$ cat config.mk
export PLATFORM = asap7
export DESIGN_NAME = hack_qspi_mem_arbiter
export DESIGN_NICKNAME = d
export VERILOG_FILES = /design/src/rtl/hack_mem_arb_pkg.sv /design/src/rtl/hack_qspi_mem_arbiter.sv
export SDC_FILE = /design/constraint.sdc
export NUM_CORES = 1
export LEC_CHECK = 0
export BUFFER_PORTS_ARGS = -buffer_cell BUFx2_ASAP7_75t_R
export CAP_MARGIN = 20
export CORE_UTILIZATION = 47
export CORNER = TC
export DETAILED_ROUTE_END_ITERATION = 12
export GPL_ROUTABILITY_DRIVEN = 0
export PLACE_DENSITY = 0.78
export SYNTH_ARGS = -nofsm -noshare
export SYNTH_HDL_FRONTEND = slang
export SYNTH_SLANG_ARGS = --single-unit
$ cat constraint.sdc
# times in ps, capacitances in fF
create_clock -name clk -period 279 [get_ports clk]
set_input_delay 13.95 -clock clk [delete_from_list [all_inputs] [get_ports clk]]
set_output_delay 13.95 -clock clk [all_outputs]
set_load 5 [all_outputs]
$ cat src/rtl/hack_mem_arb_pkg.sv
`default_nettype none
// ============================================================================
//  Package   : hack_mem_arb_pkg
//  Purpose   : Shared types and constants for the QSPI memory arbiter.
//  Revision  : 1.0  initial release
// ============================================================================
package hack_mem_arb_pkg;

    // Arbiter sequencer states
    typedef enum logic [1:0] {
        ST_IDLE  = 2'd0,
        ST_ISSUE = 2'd1,
        ST_WAIT  = 2'd2,
        ST_RESP  = 2'd3
    } state_t;

    // Owner of the operation currently in flight
    typedef enum logic [1:0] {
        GNT_NONE = 2'd0,
        GNT_DISP = 2'd1,
        GNT_CPU  = 2'd2
    } grant_t;

    // Read data returned to the requester when an operation is aborted
    localparam logic [15:0] ABORT_RDATA = 16'h0000;

endpackage : hack_mem_arb_pkg
`default_nettype wire

$ cat src/rtl/hack_qspi_mem_arbiter.sv
`default_nettype none
// ============================================================================
//  Module    : hack_qspi_mem_arbiter
//  Purpose   : Shares one QSPI serial-SRAM word controller between a
//              real-time display read port and a CPU read/write port.
//              One op in flight, bounded display bursts, WAIT timeout.
//  Revision  : 1.0  initial release
// ============================================================================
module hack_qspi_mem_arbiter
    import hack_mem_arb_pkg::*;
#(
    parameter int ADDR_W         = 16,
    parameter int DATA_W         = 16,
    parameter int DISP_BURST_MAX = 4,
    parameter int TIMEOUT_CYCLES = 255
) (
    input  logic              clk,
    input  logic              reset_n,
    // display fetch port (read-only)
    input  logic              disp_req,
    input  logic [ADDR_W-1:0] disp_addr,
    output logic              disp_ack,
    output logic [DATA_W-1:0] disp_rdata,
    // CPU data port
    input  logic              cpu_req,
    input  logic              cpu_we,
    input  logic [ADDR_W-1:0] cpu_addr,
    input  logic [DATA_W-1:0] cpu_wdata,
    output logic              cpu_ack,
    output logic [DATA_W-1:0] cpu_rdata,
    // controller side
    output logic              mem_start,
    output logic              mem_we,
    output logic [ADDR_W-1:0] mem_addr,
    output logic [DATA_W-1:0] mem_wdata,
    input  logic              mem_done,
    input  logic [DATA_W-1:0] mem_rdata,
    // status
    output logic              busy,
    output logic              timeout_err,
    input  logic              err_clr
);

    localparam int TCNT_W = $clog2(TIMEOUT_CYCLES + 1);
    localparam int RUN_W  = $clog2(DISP_BURST_MAX + 1);

    // WAIT ends on the TIMEOUT_CYCLES-th cycle, i.e. when the count shows
    // TIMEOUT_CYCLES-1 completed idle cycles.
    localparam logic [TCNT_W-1:0] TCNT_LAST = TCNT_W'(TIMEOUT_CYCLES - 1);
    localparam logic [RUN_W-1:0]  RUN_MAX   = RUN_W'(DISP_BURST_MAX);

    state_t              state;
    grant_t              grant;
    logic [TCNT_W-1:0]   tcnt;
    logic [RUN_W-1:0]    disp_run;

    logic                pick_disp;
    logic                pick_cpu;
    logic                op_end;
    logic [DATA_W-1:0]   resp_data;

    // Arbitration decision and end-of-WAIT result selection
    always_comb begin
        pick_disp = 1'b0;
        pick_cpu  = 1'b0;
        op_end    = 1'b0;
        resp_data = DATA_W'(ABORT_RDATA);
        pick_disp = disp_req && !(cpu_req && (disp_run == RUN_MAX));
        pick_cpu  = !pick_disp && cpu_req;
        // a completion in the expiry cycle still counts as a normal completion
        op_end    = mem_done || (tcnt == TCNT_LAST);
        if (mem_done) begin
            resp_data = mem_rdata;
        end
    end

    assign busy = (state != ST_IDLE);

    // Sequencer with registered controller strobes, acks and read data
    always_ff @(posedge clk or negedge reset_n) begin
        if (!reset_n) begin
            state       <= ST_IDLE;
            grant       <= GNT_NONE;
            tcnt        <= '0;
            disp_run    <= '0;
            disp_ack    <= 1'b0;
            disp_rdata  <= '0;
            cpu_ack     <= 1'b0;
            cpu_rdata   <= '0;
            mem_start   <= 1'b0;
            mem_we      <= 1'b0;
            mem_addr    <= '0;
            mem_wdata   <= '0;
            timeout_err <= 1'b0;
        end else begin
            disp_ack  <= 1'b0;
            cpu_ack   <= 1'b0;
            mem_start <= 1'b0;
            // a timeout set later in this block overrides the clear
            if (err_clr) begin
                timeout_err <= 1'b0;
            end
            unique case (state)
                ST_IDLE: begin
                    if (pick_disp) begin
                        grant     <= GNT_DISP;
                        mem_we    <= 1'b0;
                        mem_addr  <= disp_addr;
                        mem_wdata <= '0;
                        mem_start <= 1'b1;
                        state     <= ST_ISSUE;
                        if (!cpu_req) begin
                            disp_run <= '0;
                        end else if (disp_run != RUN_MAX) begin
                            disp_run <= disp_run + 1'b1;
                        end
                    end else if (pick_cpu) begin
                        grant     <= GNT_CPU;
                        mem_we    <= cpu_we;
                        mem_addr  <= cpu_addr;
                        mem_wdata <= cpu_wdata;
                        mem_start <= 1'b1;
                        disp_run  <= '0;
                        state     <= ST_ISSUE;
                    end
                end
                ST_ISSUE: begin
                    tcnt  <= '0;
                    state <= ST_WAIT;
                end
                ST_WAIT: begin
                    if (op_end) begin
                        if (!mem_done) begin
                            timeout_err <= 1'b1;
                        end
                        if (grant == GNT_DISP) begin
                            disp_ack   <= 1'b1;
                            disp_rdata <= resp_data;
                        end else begin
                            cpu_ack   <= 1'b1;
                            // writes return no data
                            cpu_rdata <= mem_we ? '0 : resp_data;
                        end
                        state <= ST_RESP;
                    end else begin
                        tcnt <= tcnt + 1'b1;
                    end
                end
                ST_RESP: begin
                    grant <= GNT_NONE;
                    state <= ST_IDLE;
                end
                default: begin
                    grant <= GNT_NONE;
                    state <= ST_IDLE;
                end
            endcase
        end
    end

endmodule : hack_qspi_mem_arbiter
`default_nettype wire

[Word level (Yosys, flattened, before mapping)]
Index checks and enable logic that the tools add are counted.
Word-level totals
  output and inout bits: 70
  register bits after elaboration: 84
  input bits: 71
  word-level logic and storage cells: 79
Operators by class
  bitwise operators: 1
  muxes and demuxes: 34
  equality and inequality tests: 11
  reduce and logical (&&, ||, !) cells: 18
  add/sub/neg operators: 2
Operators by type and width (number)
  2-to-1 mux 16 bit: 6
  one-hot mux 8 bit (2 select lines): 1
  2-to-1 mux 1 bit: 15
  2-to-1 mux 3 bit: 4
  2-to-1 mux 2 bit: 5
  AND reduction 3 bit: 3
  adder 8 x 1 -> 8 bit, second input constant: 1
  equality test 8 bit, second input constant: 1
  2-to-1 mux 8 bit: 1
  one-hot mux 2 bit (4 select lines): 1
  AND reduction 2 bit: 4
  nonzero test 2 bit: 4
  inequality test 3 bit, second input constant: 2
  equality test 2 x 1 -> 1 bit, second input constant: 2
  equality test 2 bit, second input constant: 2
  inequality test 2 bit, second input constant: 2
  one-hot mux 2 bit (2 select lines): 1
  adder 3 x 1 -> 3 bit, second input constant: 1
  equality test 3 bit, second input constant: 1
  logical AND 1 bit: 3
  inequality test 3 x 2 -> 1 bit, second input constant: 1
  logical NOT 1 bit: 2
  logical NOT 2 bit: 1
  logical OR 1 bit: 1
  inverter 1 bit: 1

[Logic depth before layout (Yosys ltp)]
Gate-level depths: netlist (run 1).
  depth in word-level cells: 9
  gate-level depth with buffers: 7
  mapped depth without buffers: 6

[Worst setup path before layout (run 1)]
OpenSTA, ideal clock, no wires.
  kind: register to register
  start: register tcnt[5]
  end: register cpu_rdata[10]
  setup slack: 5.1 ps
  arrival: 265.2 ps
  stages on the path, launching flop included: 6
  clock period less this slack: 273.9 ps
  path through: DFFASRHQNx1 -> OR3x1 -> OR5x1 -> AO221x2 -> BUFx6f -> AO32x1
On the way
  word-level cells in the longest chain between the ends: 3
RTL lines
  start, declared: line hack_qspi_mem_arbiter.sv:54  | logic [TCNT_W-1:0] tcnt;
  start signal, assigned: line hack_qspi_mem_arbiter.sv:146  | tcnt <= tcnt + 1'b1;
  equality test 8 bit: line hack_qspi_mem_arbiter.sv:71  | op_end = mem_done || (tcnt == TCNT_LAST);
  logical OR 1 bit: line hack_qspi_mem_arbiter.sv:71
  AND reduction 3 bit (no line)
  end signal, assigned: line hack_qspi_mem_arbiter.sv:142  | cpu_rdata <= mem_we ? '0 : resp_data;
  end, declared: line hack_qspi_mem_arbiter.sv:30  | output logic [DATA_W-1:0] cpu_rdata,
No other way between the ends.
A chain may end at the register's enable or synchronous reset.

[Worst setup path in the final report (run 1)]
  start: register tcnt[4]
  end: register cpu_rdata[2]
The elaborated chain is that of the path after synthesis.

==> metrics, run 1 <==
routed wirelength normalized by instance count=1.82 µm; type of element capturing the critical path=flop; number of remaining DRC errors=0; fraction of layout instances using a drive strength above 1=0.504; DRT antenna net count=0; maximum number of pins on one net before global-route repair=85; internal portion of total power=0.996 mW; CP arrival=330 ps; Worst Skew=4.33 ps; Worst path slowest cell=DFFASRHQNx1; number of placement rows=39; Worst R2R Setup Slack=4 ps; Mapped Area=53.9 µm²; headroom to the max-slew limit=0.494; number of nets at the end of the flow=781; power share of the combinational group=0.552; die width=12.7 µm; starting utilization of the core area=0.481; total via count after detailed routing=5090; Setup crit start kind=flop; clock edge transition at the registers on the reported setup and hold paths=24 ps; multi-input logic area=17.0 µm²; number of fill cells in the layout=463; leakage power summed over all cells=53.7 nW; share of power burned in the clock network=0.106; switching power summed over all nets=0.746 mW; sequential cell area=31.8 µm²; pwr dens=21100 nW/µm²; launch point of the worst reg-to-reg path=tcnt[4]; share of flip-flops with an asynchronous set or reset after synthesis=1.00; status=finished clean; Largest stage delay, worst path=66 ps; WP buf/inv=0; Synth Warn #=1; ANT cells=0; Worst Tran Pin Value=162 ps; Post-synth top flop=DFFASRHQNx1; Worst Setup Slack, final=4.43 ps; critical path, cell by cell=OR3x1 > OR5x1 > AO221x2 > AO32x1; Fin. Hold Viols=0; Max Clock Freq=3640 MHz; wire length of the first global-routing pass=2.27 mm; number of top-level design ports=141; hpwl dp=886 µm; Clk Latency, worst-skew pair=62 ps; synthesized flop and latch total=84; unrepaired setup endpoints after global routing=true; post-synthesis cell type count=32; TritonCTS clock tree=done; number of global-route vias before repair=4747; maximum net fanout on the critical path=17; area after detailed placement=70.1 µm²; clock period minus final worst setup slack=275 ps; number of buffers created by CTS=9; hold depth=4; type of the most critical hold path=primary input to flop; part of the power in registers=0.343; required time reported for the critical path endpoint=334 ps; Via density=6.43; path depth of the worst reg2reg path=4; sink count of the clock tree=84; CTS Root Buffer Type=BUFx4; startpoint of the most critical hold path=cpu_we; Total Die Area=162 µm²; # H-tree levels=3; worst flop-to-flop path endpoint=cpu_rdata[2]; port bufs=140; router iterations before antenna repair=4; Setup Crit Path Kind=flop to flop; post-route cell area=82.7 µm²; Initial DRC Count=163; worst voltage drop across the vdd grid=10.2 mV; WL final=1.44 mm; cell class contributing the biggest share of worst-path delay=compound AO/OA/AOI/OAI gates; total global-route track usage=0.107; max-capacitance violation count=0; final worst-path cycle share=0.984; setup slack after placement=3.11 ps; Die Span Y=12.7 µm; number of instances in the synthesized netlist=328; count of endpoints failing setup in the final report=0; Overflow after GRT=0; area of the core region=112 µm²; Switching Share=0.428; layout overhead on the synthesized area=53.4%; Avg Cell Area, Syn=0.164 µm²; summed negative setup slack over all endpoints=0 ps; Hold EP=mem_we; number of buffers on the longest clock path=2; total count of max-transition violations in the final report=0; sequential area share after synthesis=0.591
metal layers:
| layer | wire [µm] | GRT usage |
|---|---|---|
| M2 | 458 | 0.228 |
| M4 | 235 | 0.0549 |
| M7 | 0 | 0 |
| M5 | 50 | 0.0318 |
| M6 | 0 | 0 |
| M3 | 696 | 0.212 |
registers in the layout, summed over array words and instances (netlist names):
signal / count
grant: 2
disp_ack: 1
mem_start: 1
disp_rdata: 16
cpu_rdata: 16
mem_we: 1
tcnt: 8
timeout_err: 1
disp_run: 3
state: 2
cpu_ack: 1
mem_addr: 16
mem_wdata: 16
cells in the mapped netlist, types with 3 or more instances:
master | instances | area share
AO21x1 | 7 | 0.011
AO32x1 | 34 | 0.074
OAI21x1 | 3 | 0.0065
AND3x1 | 11 | 0.018
INVx1 | 90 | 0.073
OR3x1 | 4 | 0.0065
BUFx2 | 17 | 0.023
AND2x2 | 6 | 0.0097
DFFASRHQNx1 | 84 | 0.59
OA21x2 | 3 | 0.0057
AO211x2 | 4 | 0.017
AO22x1 | 17 | 0.041
AO222x2 | 16 | 0.052
NAND2x1 | 3 | 0.0049
OR2x2 | 3 | 0.0049
AND4x1 | 6 | 0.011
logic make-up after synthesis:
family                    synth area share
buffers and inverters               0.0987
AOI/OAI and AO/OA                    0.238
DFF                                  0.591
and+or+nand+nor                     0.0690
xor gates and xnor gates           0.00298
other                             0.000811
power by group through the flow:
stage               combinational (mW)  sequential, mW  clock [mW]
CTS                              0.935           0.597       0.186
global placement                 0.892           0.603           0
floorplan                        0.665           0.601           0
finish                           0.961           0.597       0.184
global route                     0.999           0.604       0.196
detailed placement               0.900           0.606           0
what timing repair did:
item                       CTS  global route
hold endpoints to repair   152            12
pin swaps                    0             4
gates cloned                 1             0
setup endpoints to repair   16            40
gates resized for setup      0             1
hold buffers               130            16
setup buffers                0             4
worst min-delay path, cell delays in order:
cell    delay, ps
BUFx2          15
BUFx2          17
BUFx2          17
AO22x1         18
final cells by class:
type,instances,share of cell area
Sequential cell,84,0.385
Timing Repair Buffer,305,0.274
Multi-Input combinational cell,136,0.205
Inverter,90,0.0476
Tie cell,84,0.0444
Tap cell,78,0.0275
Clock buffer,13,0.0146
Clock inverter,2,0.00176
cell usage in the layout, fill, tap and decap left out, drive strengths merged, types with 3 or more instances in the layout:
cell	instances
NAND2	3
AND2	6
BUF	318
AO222	16
TIEHI	84
AO32	34
DFFASRHQN	84
OR3	4
OR2	3
AND4	6
OA21	3
AO22	17
OAI21	3
AO21	7
AND3	11
INV	92
AO211	5
worst max-delay path by stage:
stage	startpoint	depth (start not counted)	slack (ps)	end
after floorplan	tcnt[5]	5	5	cpu_rdata[10]
after global placement	tcnt[4]	5	7	disp_rdata[7]
after global routing	tcnt[4]	4	-2	cpu_rdata[2]
after CTS	state[1]	5	0.9	mem_addr[9]
after detailed placement	tcnt[4]	5	3	disp_rdata[3]
final	tcnt[4]	4	4	cpu_rdata[2]
through the flow:
step                      total power [mW]  hold WS (ps)  utilization  cells
after floorplan                       1.27         -7.21            -    411
after global placement                1.49          27.9        0.625    626
after detailed placement              1.51          27.9        0.625    626
after CTS                             1.72         -23.5        0.724    772
after global routing                  1.80       -0.0987        0.738    792
final                                 1.74          2.76        0.738    792
(Power assumes the default switching activity.)
==> run 2: changes to the inputs <==
--- a/config.mk
+++ b/config.mk
@@ -14,2 +14,3 @@
 export PLACE_DENSITY = 0.78
+export REMOVE_ABC_BUFFERS = 1
 export SYNTH_ARGS = -nofsm -noshare
==> constraint.sdc (replaced) <==
# times in ps, capacitances in fF
create_clock -name clk -period 279 [get_ports clk]
set_input_delay 69.75 -clock clk [delete_from_list [all_inputs] [get_ports clk]]
set_output_delay 69.75 -clock clk [all_outputs]
set_load 5 [all_outputs]
==> metrics, run 2 (synthesis results as in run 1) <==
die width=12.7 µm (unchanged); number of cells after detailed placement=629 (+0.48%); headroom to the max-slew limit=0.699 (+0.205); part of the power in registers=0.344 (about the same); Clk Latency, worst-skew pair=64 ps (+2 ps); area after detailed placement=70.4 µm² (+0.46%); Hold EP=timeout_err; routed wirelength normalized by instance count=1.89 µm (+3.7%); port bufs=140 (unchanged); # H-tree levels=3 (unchanged); Via density=6.58 (+2.4%); hold depth=2 (-2); fraction of layout instances using a drive strength above 1=0.378 (-0.126); clock period minus final worst setup slack=277 ps (+2.10 ps); Total Die Area=162 µm² (unchanged); clock edge transition at the registers on the reported setup and hold paths=27 ps (+3 ps); number of global-route vias before repair=4145 (-13%); Layout Utilization=0.650 (-0.0884); DRT antenna net count=0 (unchanged); type of the most critical hold path=primary input to flop; leading cell type in the layout, fill and taps excluded=BUFx2; router iterations before antenna repair=4 (unchanged); wire length of the first global-routing pass=1.96 mm (-14%); cell class contributing the biggest share of worst-path delay=compound AO/OA/AOI/OAI gates; Initial DRC Count=103 (-37%); share of power burned in the clock network=0.124 (+0.018); top library cells by usage in the layout, fill and taps aside=BUFx2 (140), INVx1 (90), DFFASRHQNx1 (84), TIEHIx1 (84), AO32x1 (34); worst flop-to-flop path endpoint=cpu_rdata[8]; Hold-fix buffers, CTS=0 (-100%); Worst path slowest cell=DFFASRHQNx1; Setup Crit Path Kind=flop to flop; max-capacitance violation count=0 (unchanged); final worst-path cycle share=0.992 (+0.00754); number of remaining DRC errors=0 (unchanged); sequential cell area=31.8 µm² (unchanged); post-route cell area=72.8 µm² (-12%); unrepaired setup endpoints after global routing=true; ANT cells=0 (unchanged); Max Clock Freq=3610 MHz (-0.76%); WL final=1.23 mm (-15%); number of placement rows=39 (unchanged); leakage power summed over all cells=44.5 nW (-17%); CP arrival=336 ps (+7 ps); Worst Tran Pin Value=96.4 ps (-65.5 ps); switching power summed over all nets=0.749 mW (+0.40%); Setup crit start kind=flop; number of buffers on the longest clock path=2 (unchanged); layout overhead on the synthesized area=35.1%; starting utilization of the core area=0.481 (unchanged); maximum number of pins on one net before global-route repair=38 (-55%); maximum net fanout on the critical path=17 (unchanged); total global-route track usage=0.0934 (-0.0131); CTS Root Buffer Type=BUFx4; startpoint of the most critical hold path=err_clr; number of top-level design ports=141 (unchanged); Overall Power=1.73 mW (-0.92%); count of endpoints failing setup in the final report=0 (unchanged); pwr dens=23700 nW/µm² (+13%); status=finished clean; Die Span Y=12.7 µm (unchanged); Worst R2R Setup Slack=2 ps (-2 ps); power share of the combinational group=0.532 (-0.020); Fin. Hold Viols=0 (unchanged); Largest stage delay, worst path=69 ps (+2 ps); launch point of the worst reg-to-reg path=tcnt[4]; WP buf/inv=0 (unchanged); type of element capturing the critical path=flop; area of the core region=112 µm² (unchanged); number of nets at the end of the flow=637 (-18%); path depth of the worst reg2reg path=4 (unchanged); sink count of the clock tree=84 (unchanged); Overflow after GRT=0 (unchanged); required time reported for the critical path endpoint=339 ps (+5 ps); post-route non-filler standard cell count=649 (-18%); number of buffers created by CTS=9 (unchanged); worst voltage drop across the vdd grid=11.1 mV (+8.5%); Worst Skew=4.35 ps (+0.0153 ps); total count of max-transition violations in the final report=0 (unchanged); TritonCTS clock tree=done; multi-input logic area=17.0 µm² (unchanged); critical path, cell by cell=OR3x1 > OR5x1 > AO221x2 > AO32x1; number of fill cells in the layout=560 (+21%); internal portion of total power=0.977 mW (-1.9%); total via count after detailed routing=4271 (-16%); Switching Share=0.434 (+0.00569); hpwl dp=944 µm (+6.6%)
## run 2: metrics by stage
step	setup slack, ps	hold slack, ps	TNS, ps
5_1_grt	-4.26	6.09	-46.9
6_report	2.33	9.55	0
2_1_floorplan	-92.1	48.6	-3156
3_5_place_dp	3.24	57.8	0
3_3_place_gp	6.95	57.2	0
4_1_cts	1.55	8.16	0
## run 2: cell type report
type                            count  area share
Tap cell                           78      0.0312
Multi-Input combinational cell    136       0.233
Clock buffer                       10      0.0150
Timing Repair Buffer              161       0.168
Sequential cell                    84       0.437
Clock inverter                      6      0.0106
Tie cell                           84      0.0505
Inverter                           90      0.0541
## run 2: metal layers
| metal | vias to the layer above | GRT usage | routed length (µm) |
|---|---|---|---|
| M1 | 1557 | - | - |
| M2 | 2294 | 0.194 | 408 |
| M3 | 355 | 0.177 | 563 |
| M4 | 65 | 0.0608 | 209 |
| M5 | 0 | 0.0330 | 44 |
| M6 | 0 | 0 | 0 |
| M7 | - | 0 | 0 |
## run 2: power by group through the flow
| stage | clock (mW) | sequential [mW] | combinational (mW) |
|---|---|---|---|
| final | 0.214 | 0.594 | 0.918 |
| after global routing | 0.228 | 0.602 | 0.956 |
| after CTS | 0.216 | 0.594 | 0.920 |
| after detailed placement | 0 | 0.610 | 0.903 |
| after global placement | 0 | 0.607 | 0.890 |
| after floorplan | 0 | 0.610 | 0.628 |
## run 2: timing repair
action	CTS	global route
hold endpoints to repair	0	0
gates cloned	1	0
setup endpoints to repair	17	25
gates resized for setup	0	1
setup buffers	2	1
pin swaps	0	11
## run 2: worst reg2reg max path: stages (launching register included)
cell and delay, ps:
DFFASRHQNx1 69, OR3x1 36, OR5x1 61, AO221x2 62
AO32x1 44
## run 2: how the worst max path moves through the flow
stage,slack [ps],depth (start not counted),start,endpoint
floorplan,-92,4,state[0],mem_addr[4]
global placement,7,5,tcnt[4],disp_rdata[11]
detailed placement,3,5,tcnt[4],disp_rdata[8]
CTS,2,4,tcnt[4],cpu_rdata[8]
global route,-4,4,tcnt[4],cpu_rdata[10]
finish,2,4,tcnt[4],cpu_rdata[8]
==> run 3: changes to the inputs <==
Settings changed: ABC_AREA set to 1, CORE_UTILIZATION 47 to 48, TNS_END_PERCENT set to 20.
==> metrics, run 3 <==
Total Die Area=184 µm² (+14%); Via density=6.18 (-6.1%); Initial DRC Count=92 (-11%); commonest cells in the netlist=INVx1 (102), DFFASRHQNx1 (84), OAI21x1 (63); cell types with the largest area share after synthesis=DFFASRHQNx1 (49%), OAI21x1 (11%), INVx1 (6.9%), NAND2x1 (6.5%), AOI22x1 (3.6%); CP arrival=196 ps (-141 ps); sequential area share after synthesis=0.495 (-0.0958); Mapped Area=64.3 µm² (+19%); Overflow after GRT=0 (unchanged); critical path, cell by cell=NAND2x2 > BUFx2; CTS Root Buffer Type=BUFx4; logic depth of the worst path, buffers included=2 (-2); pwr dens=23400 nW/µm² (-1.3%); leading cell type in the layout, fill and taps excluded=BUFx2; worst flop-to-flop path endpoint=mem_addr[4]; maximum number of pins on one net before global-route repair=40 (+5.3%); number of global-route vias before repair=4677 (+13%); cell class contributing the biggest share of worst-path delay=flip-flops; area fraction of the dominant cell type after synthesis=0.495 (-0.0958); unrepaired setup endpoints after global routing=false; fraction of layout instances using a drive strength above 1=0.300 (-0.0784); Clk Latency, worst-skew pair=64 ps (about the same); die width=13.6 µm (+6.8%); synthesized flop and latch total=84 (unchanged); total global-route track usage=0.0907 (-0.00273); Worst Tran Pin Value=103 ps (+6.82 ps); router iterations before antenna repair=4 (unchanged); leakage power summed over all cells=53.6 nW (+20%); Setup Crit Path Kind=flop to output port; number of instances in the synthesized netlist=449 (+37%); CTS resizes=0 (unchanged); number of remaining DRC errors=0 (unchanged); number of placement rows=42 (+7.7%); area of the core region=130 µm² (+16%); summed negative setup slack over all endpoints=0 ps (unchanged); Max Clock Freq=3770 MHz (+4.3%); port bufs=140 (unchanged); WP buf/inv=1 (+1); Overall Power=1.93 mW (+12%); Fin. Hold Viols=0 (unchanged); library cell with the highest instance count after synthesis=INVx1; launch point of the worst reg-to-reg path=state[0]; Worst path slowest cell=DFFASRHQNx1; Post-synth top flop=DFFASRHQNx1; wire length of the first global-routing pass=2.15 mm (+10%); hpwl dp=1.03 mm (+9.1%); number of top-level design ports=141 (unchanged); Setup crit start kind=flop; Largest stage delay, worst path=72 ps (+4 ps); post-synthesis cell type with the largest combined area=DFFASRHQNx1; number of buffers created by CTS=9 (unchanged); TritonCTS clock tree=done; maximum net fanout on the critical path=4 (-13); clock edge transition at the registers on the reported setup and hold paths=27 ps (about the same); ANT cells=0 (unchanged); starting utilization of the core area=0.493 (+0.0121); worst hold margin=16.3 ps (+6.77 ps); post-synthesis cell type count=31 (-3.1%); number of buffers on the longest clock path=2 (unchanged); # H-tree levels=3 (unchanged); path depth of the worst reg2reg path=6 (+2); layout overhead on the synthesized area=28.2%; total count of max-transition violations in the final report=0 (unchanged); Worst R2R Setup Slack=17 ps (+15 ps); share of flip-flops with an asynchronous set or reset after synthesis=1.00 (unchanged); total via count after detailed routing=4765 (+12%); final worst-path cycle share=0.951 (-0.0405); status=finished clean; routed wirelength normalized by instance count=1.73 µm (-8.1%); Synth Warn #=1 (unchanged); max-capacitance violation count=0 (unchanged); Die Span Y=13.6 µm (+6.8%); WL final=1.34 mm (+9.1%); Worst Skew=4.41 ps (+0.0641 ps); count of endpoints failing setup in the final report=0 (unchanged); top library cells by usage in the layout, fill and taps aside=BUFx2 (140), INVx1 (102), DFFASRHQNx1 (84), TIEHIx1 (84), OAI21x1 (63); worst voltage drop across the vdd grid=8.03 mV (-28%); required time reported for the critical path endpoint=209 ps (-129 ps); type of element capturing the critical path=output port; Avg Cell Area, Syn=0.143 µm² (-13%); headroom to the max-slew limit=0.677 (-0.0213); DRT antenna net count=0 (unchanged); number of nets at the end of the flow=753 (+18%); type of the most critical hold path=primary input to asynchronous set/reset pin; sink count of the clock tree=84 (unchanged); clock period minus final worst setup slack=265 ps (-11.3 ps)
run 3: cell count changes in the layout (fill, tap and decap cells not counted), moves of 14 or more:
cell     previous run  this run
AOI22x1             1        16
AO32x1             34         1
NAND2x1             3        48
OAI21x1             3        63
OR4x1               1        16
AO222x2            16         0
NOR2x1              2        16
run 3: report_power, final:
| part | total (mW) | internal [mW] | switching, mW |
|---|---|---|---|
| Sequential | 0.629 | 0.551 | 0.0781 |
| Combinational | 1.08 | 0.362 | 0.722 |
| Clock | 0.217 | 0.0852 | 0.132 |
| Total | 1.93 | 0.998 | 0.932 |
run 3: layout make-up:
type,count,area (µm²)
flip-flops and latches,84,31.8
well taps,84,2.45
clock buffers,10,1.12
repair buffers,162,12.5
multi-input cells,233,25.2
fillers,688,48.0
inverters,108,4.91
clock inverters,6,0.773
tie cells,84,3.67
run 3: worst reg2reg max path: stages, from the launching register on:
cell         delay (ps)
DFFASRHQNx1          72
NAND2x2              26
INVx1                14
AND2x2               35
INVx4                41
AOI22x1              41
NAND2x1              16
run 3: logic make-up (layout without fill, tap and decap cells):
group | after synthesis | in the layout | share of synthesized area
buffers and inverters | 131 | 286 | 0.112
AND/OR/NAND/NOR | 120 | 120 | 0.179
AO/OA/AOI/OAI | 113 | 113 | 0.213
flip-flops | 84 | 84 | 0.495
other | 1 | 84 | 0.000680
run 3: metrics by stage:
| stage | std cells | utilization | cell area [µm²] | setup WS (ps) |
|---|---|---|---|---|
| after global routing | 771 | 0.632 | 82.5 | 5.32 |
| after floorplan | 509 | - | 65.7 | -33.0 |
| after detailed placement | 750 | 0.614 | 80.0 | 5.60 |
| final | 771 | 0.632 | 82.5 | 13.6 |
| after global placement | 750 | 0.614 | 80.0 | 7.86 |
| after CTS | 768 | 0.629 | 82.1 | 3.45 |
run 3: how the worst max path moves through the flow:
stage	from	endpoint	slack, ps
after floorplan	tcnt[0]	disp_rdata[0]	-33
after global placement	tcnt[0]	cpu_rdata[1]	8
after detailed placement	tcnt[0]	cpu_rdata[13]	6
after CTS	tcnt[0]	cpu_rdata[3]	3
after global routing	state[0]	busy	5
final	state[0]	busy	14
run 3: timing repair:
item                                    in CTS  in global routing
setup buffers                                2                  3
hold buffers                                 0                  0
endpoints found under the hold margin        0                  0
endpoints found under the setup margin       1                 17
pin swaps                                    0                  1
run 3: metal layers:
layer	vias to the layer above	part of all wire	track usage	wire length (µm)
M1	1803	-	-	-
M2	2544	0.35	0.198	464
M3	354	0.47	0.173	626
M4	64	0.15	0.0530	201
M5	0	0.034	0.0248	45
M6	0	0	0	0
M7	-	0	0	0
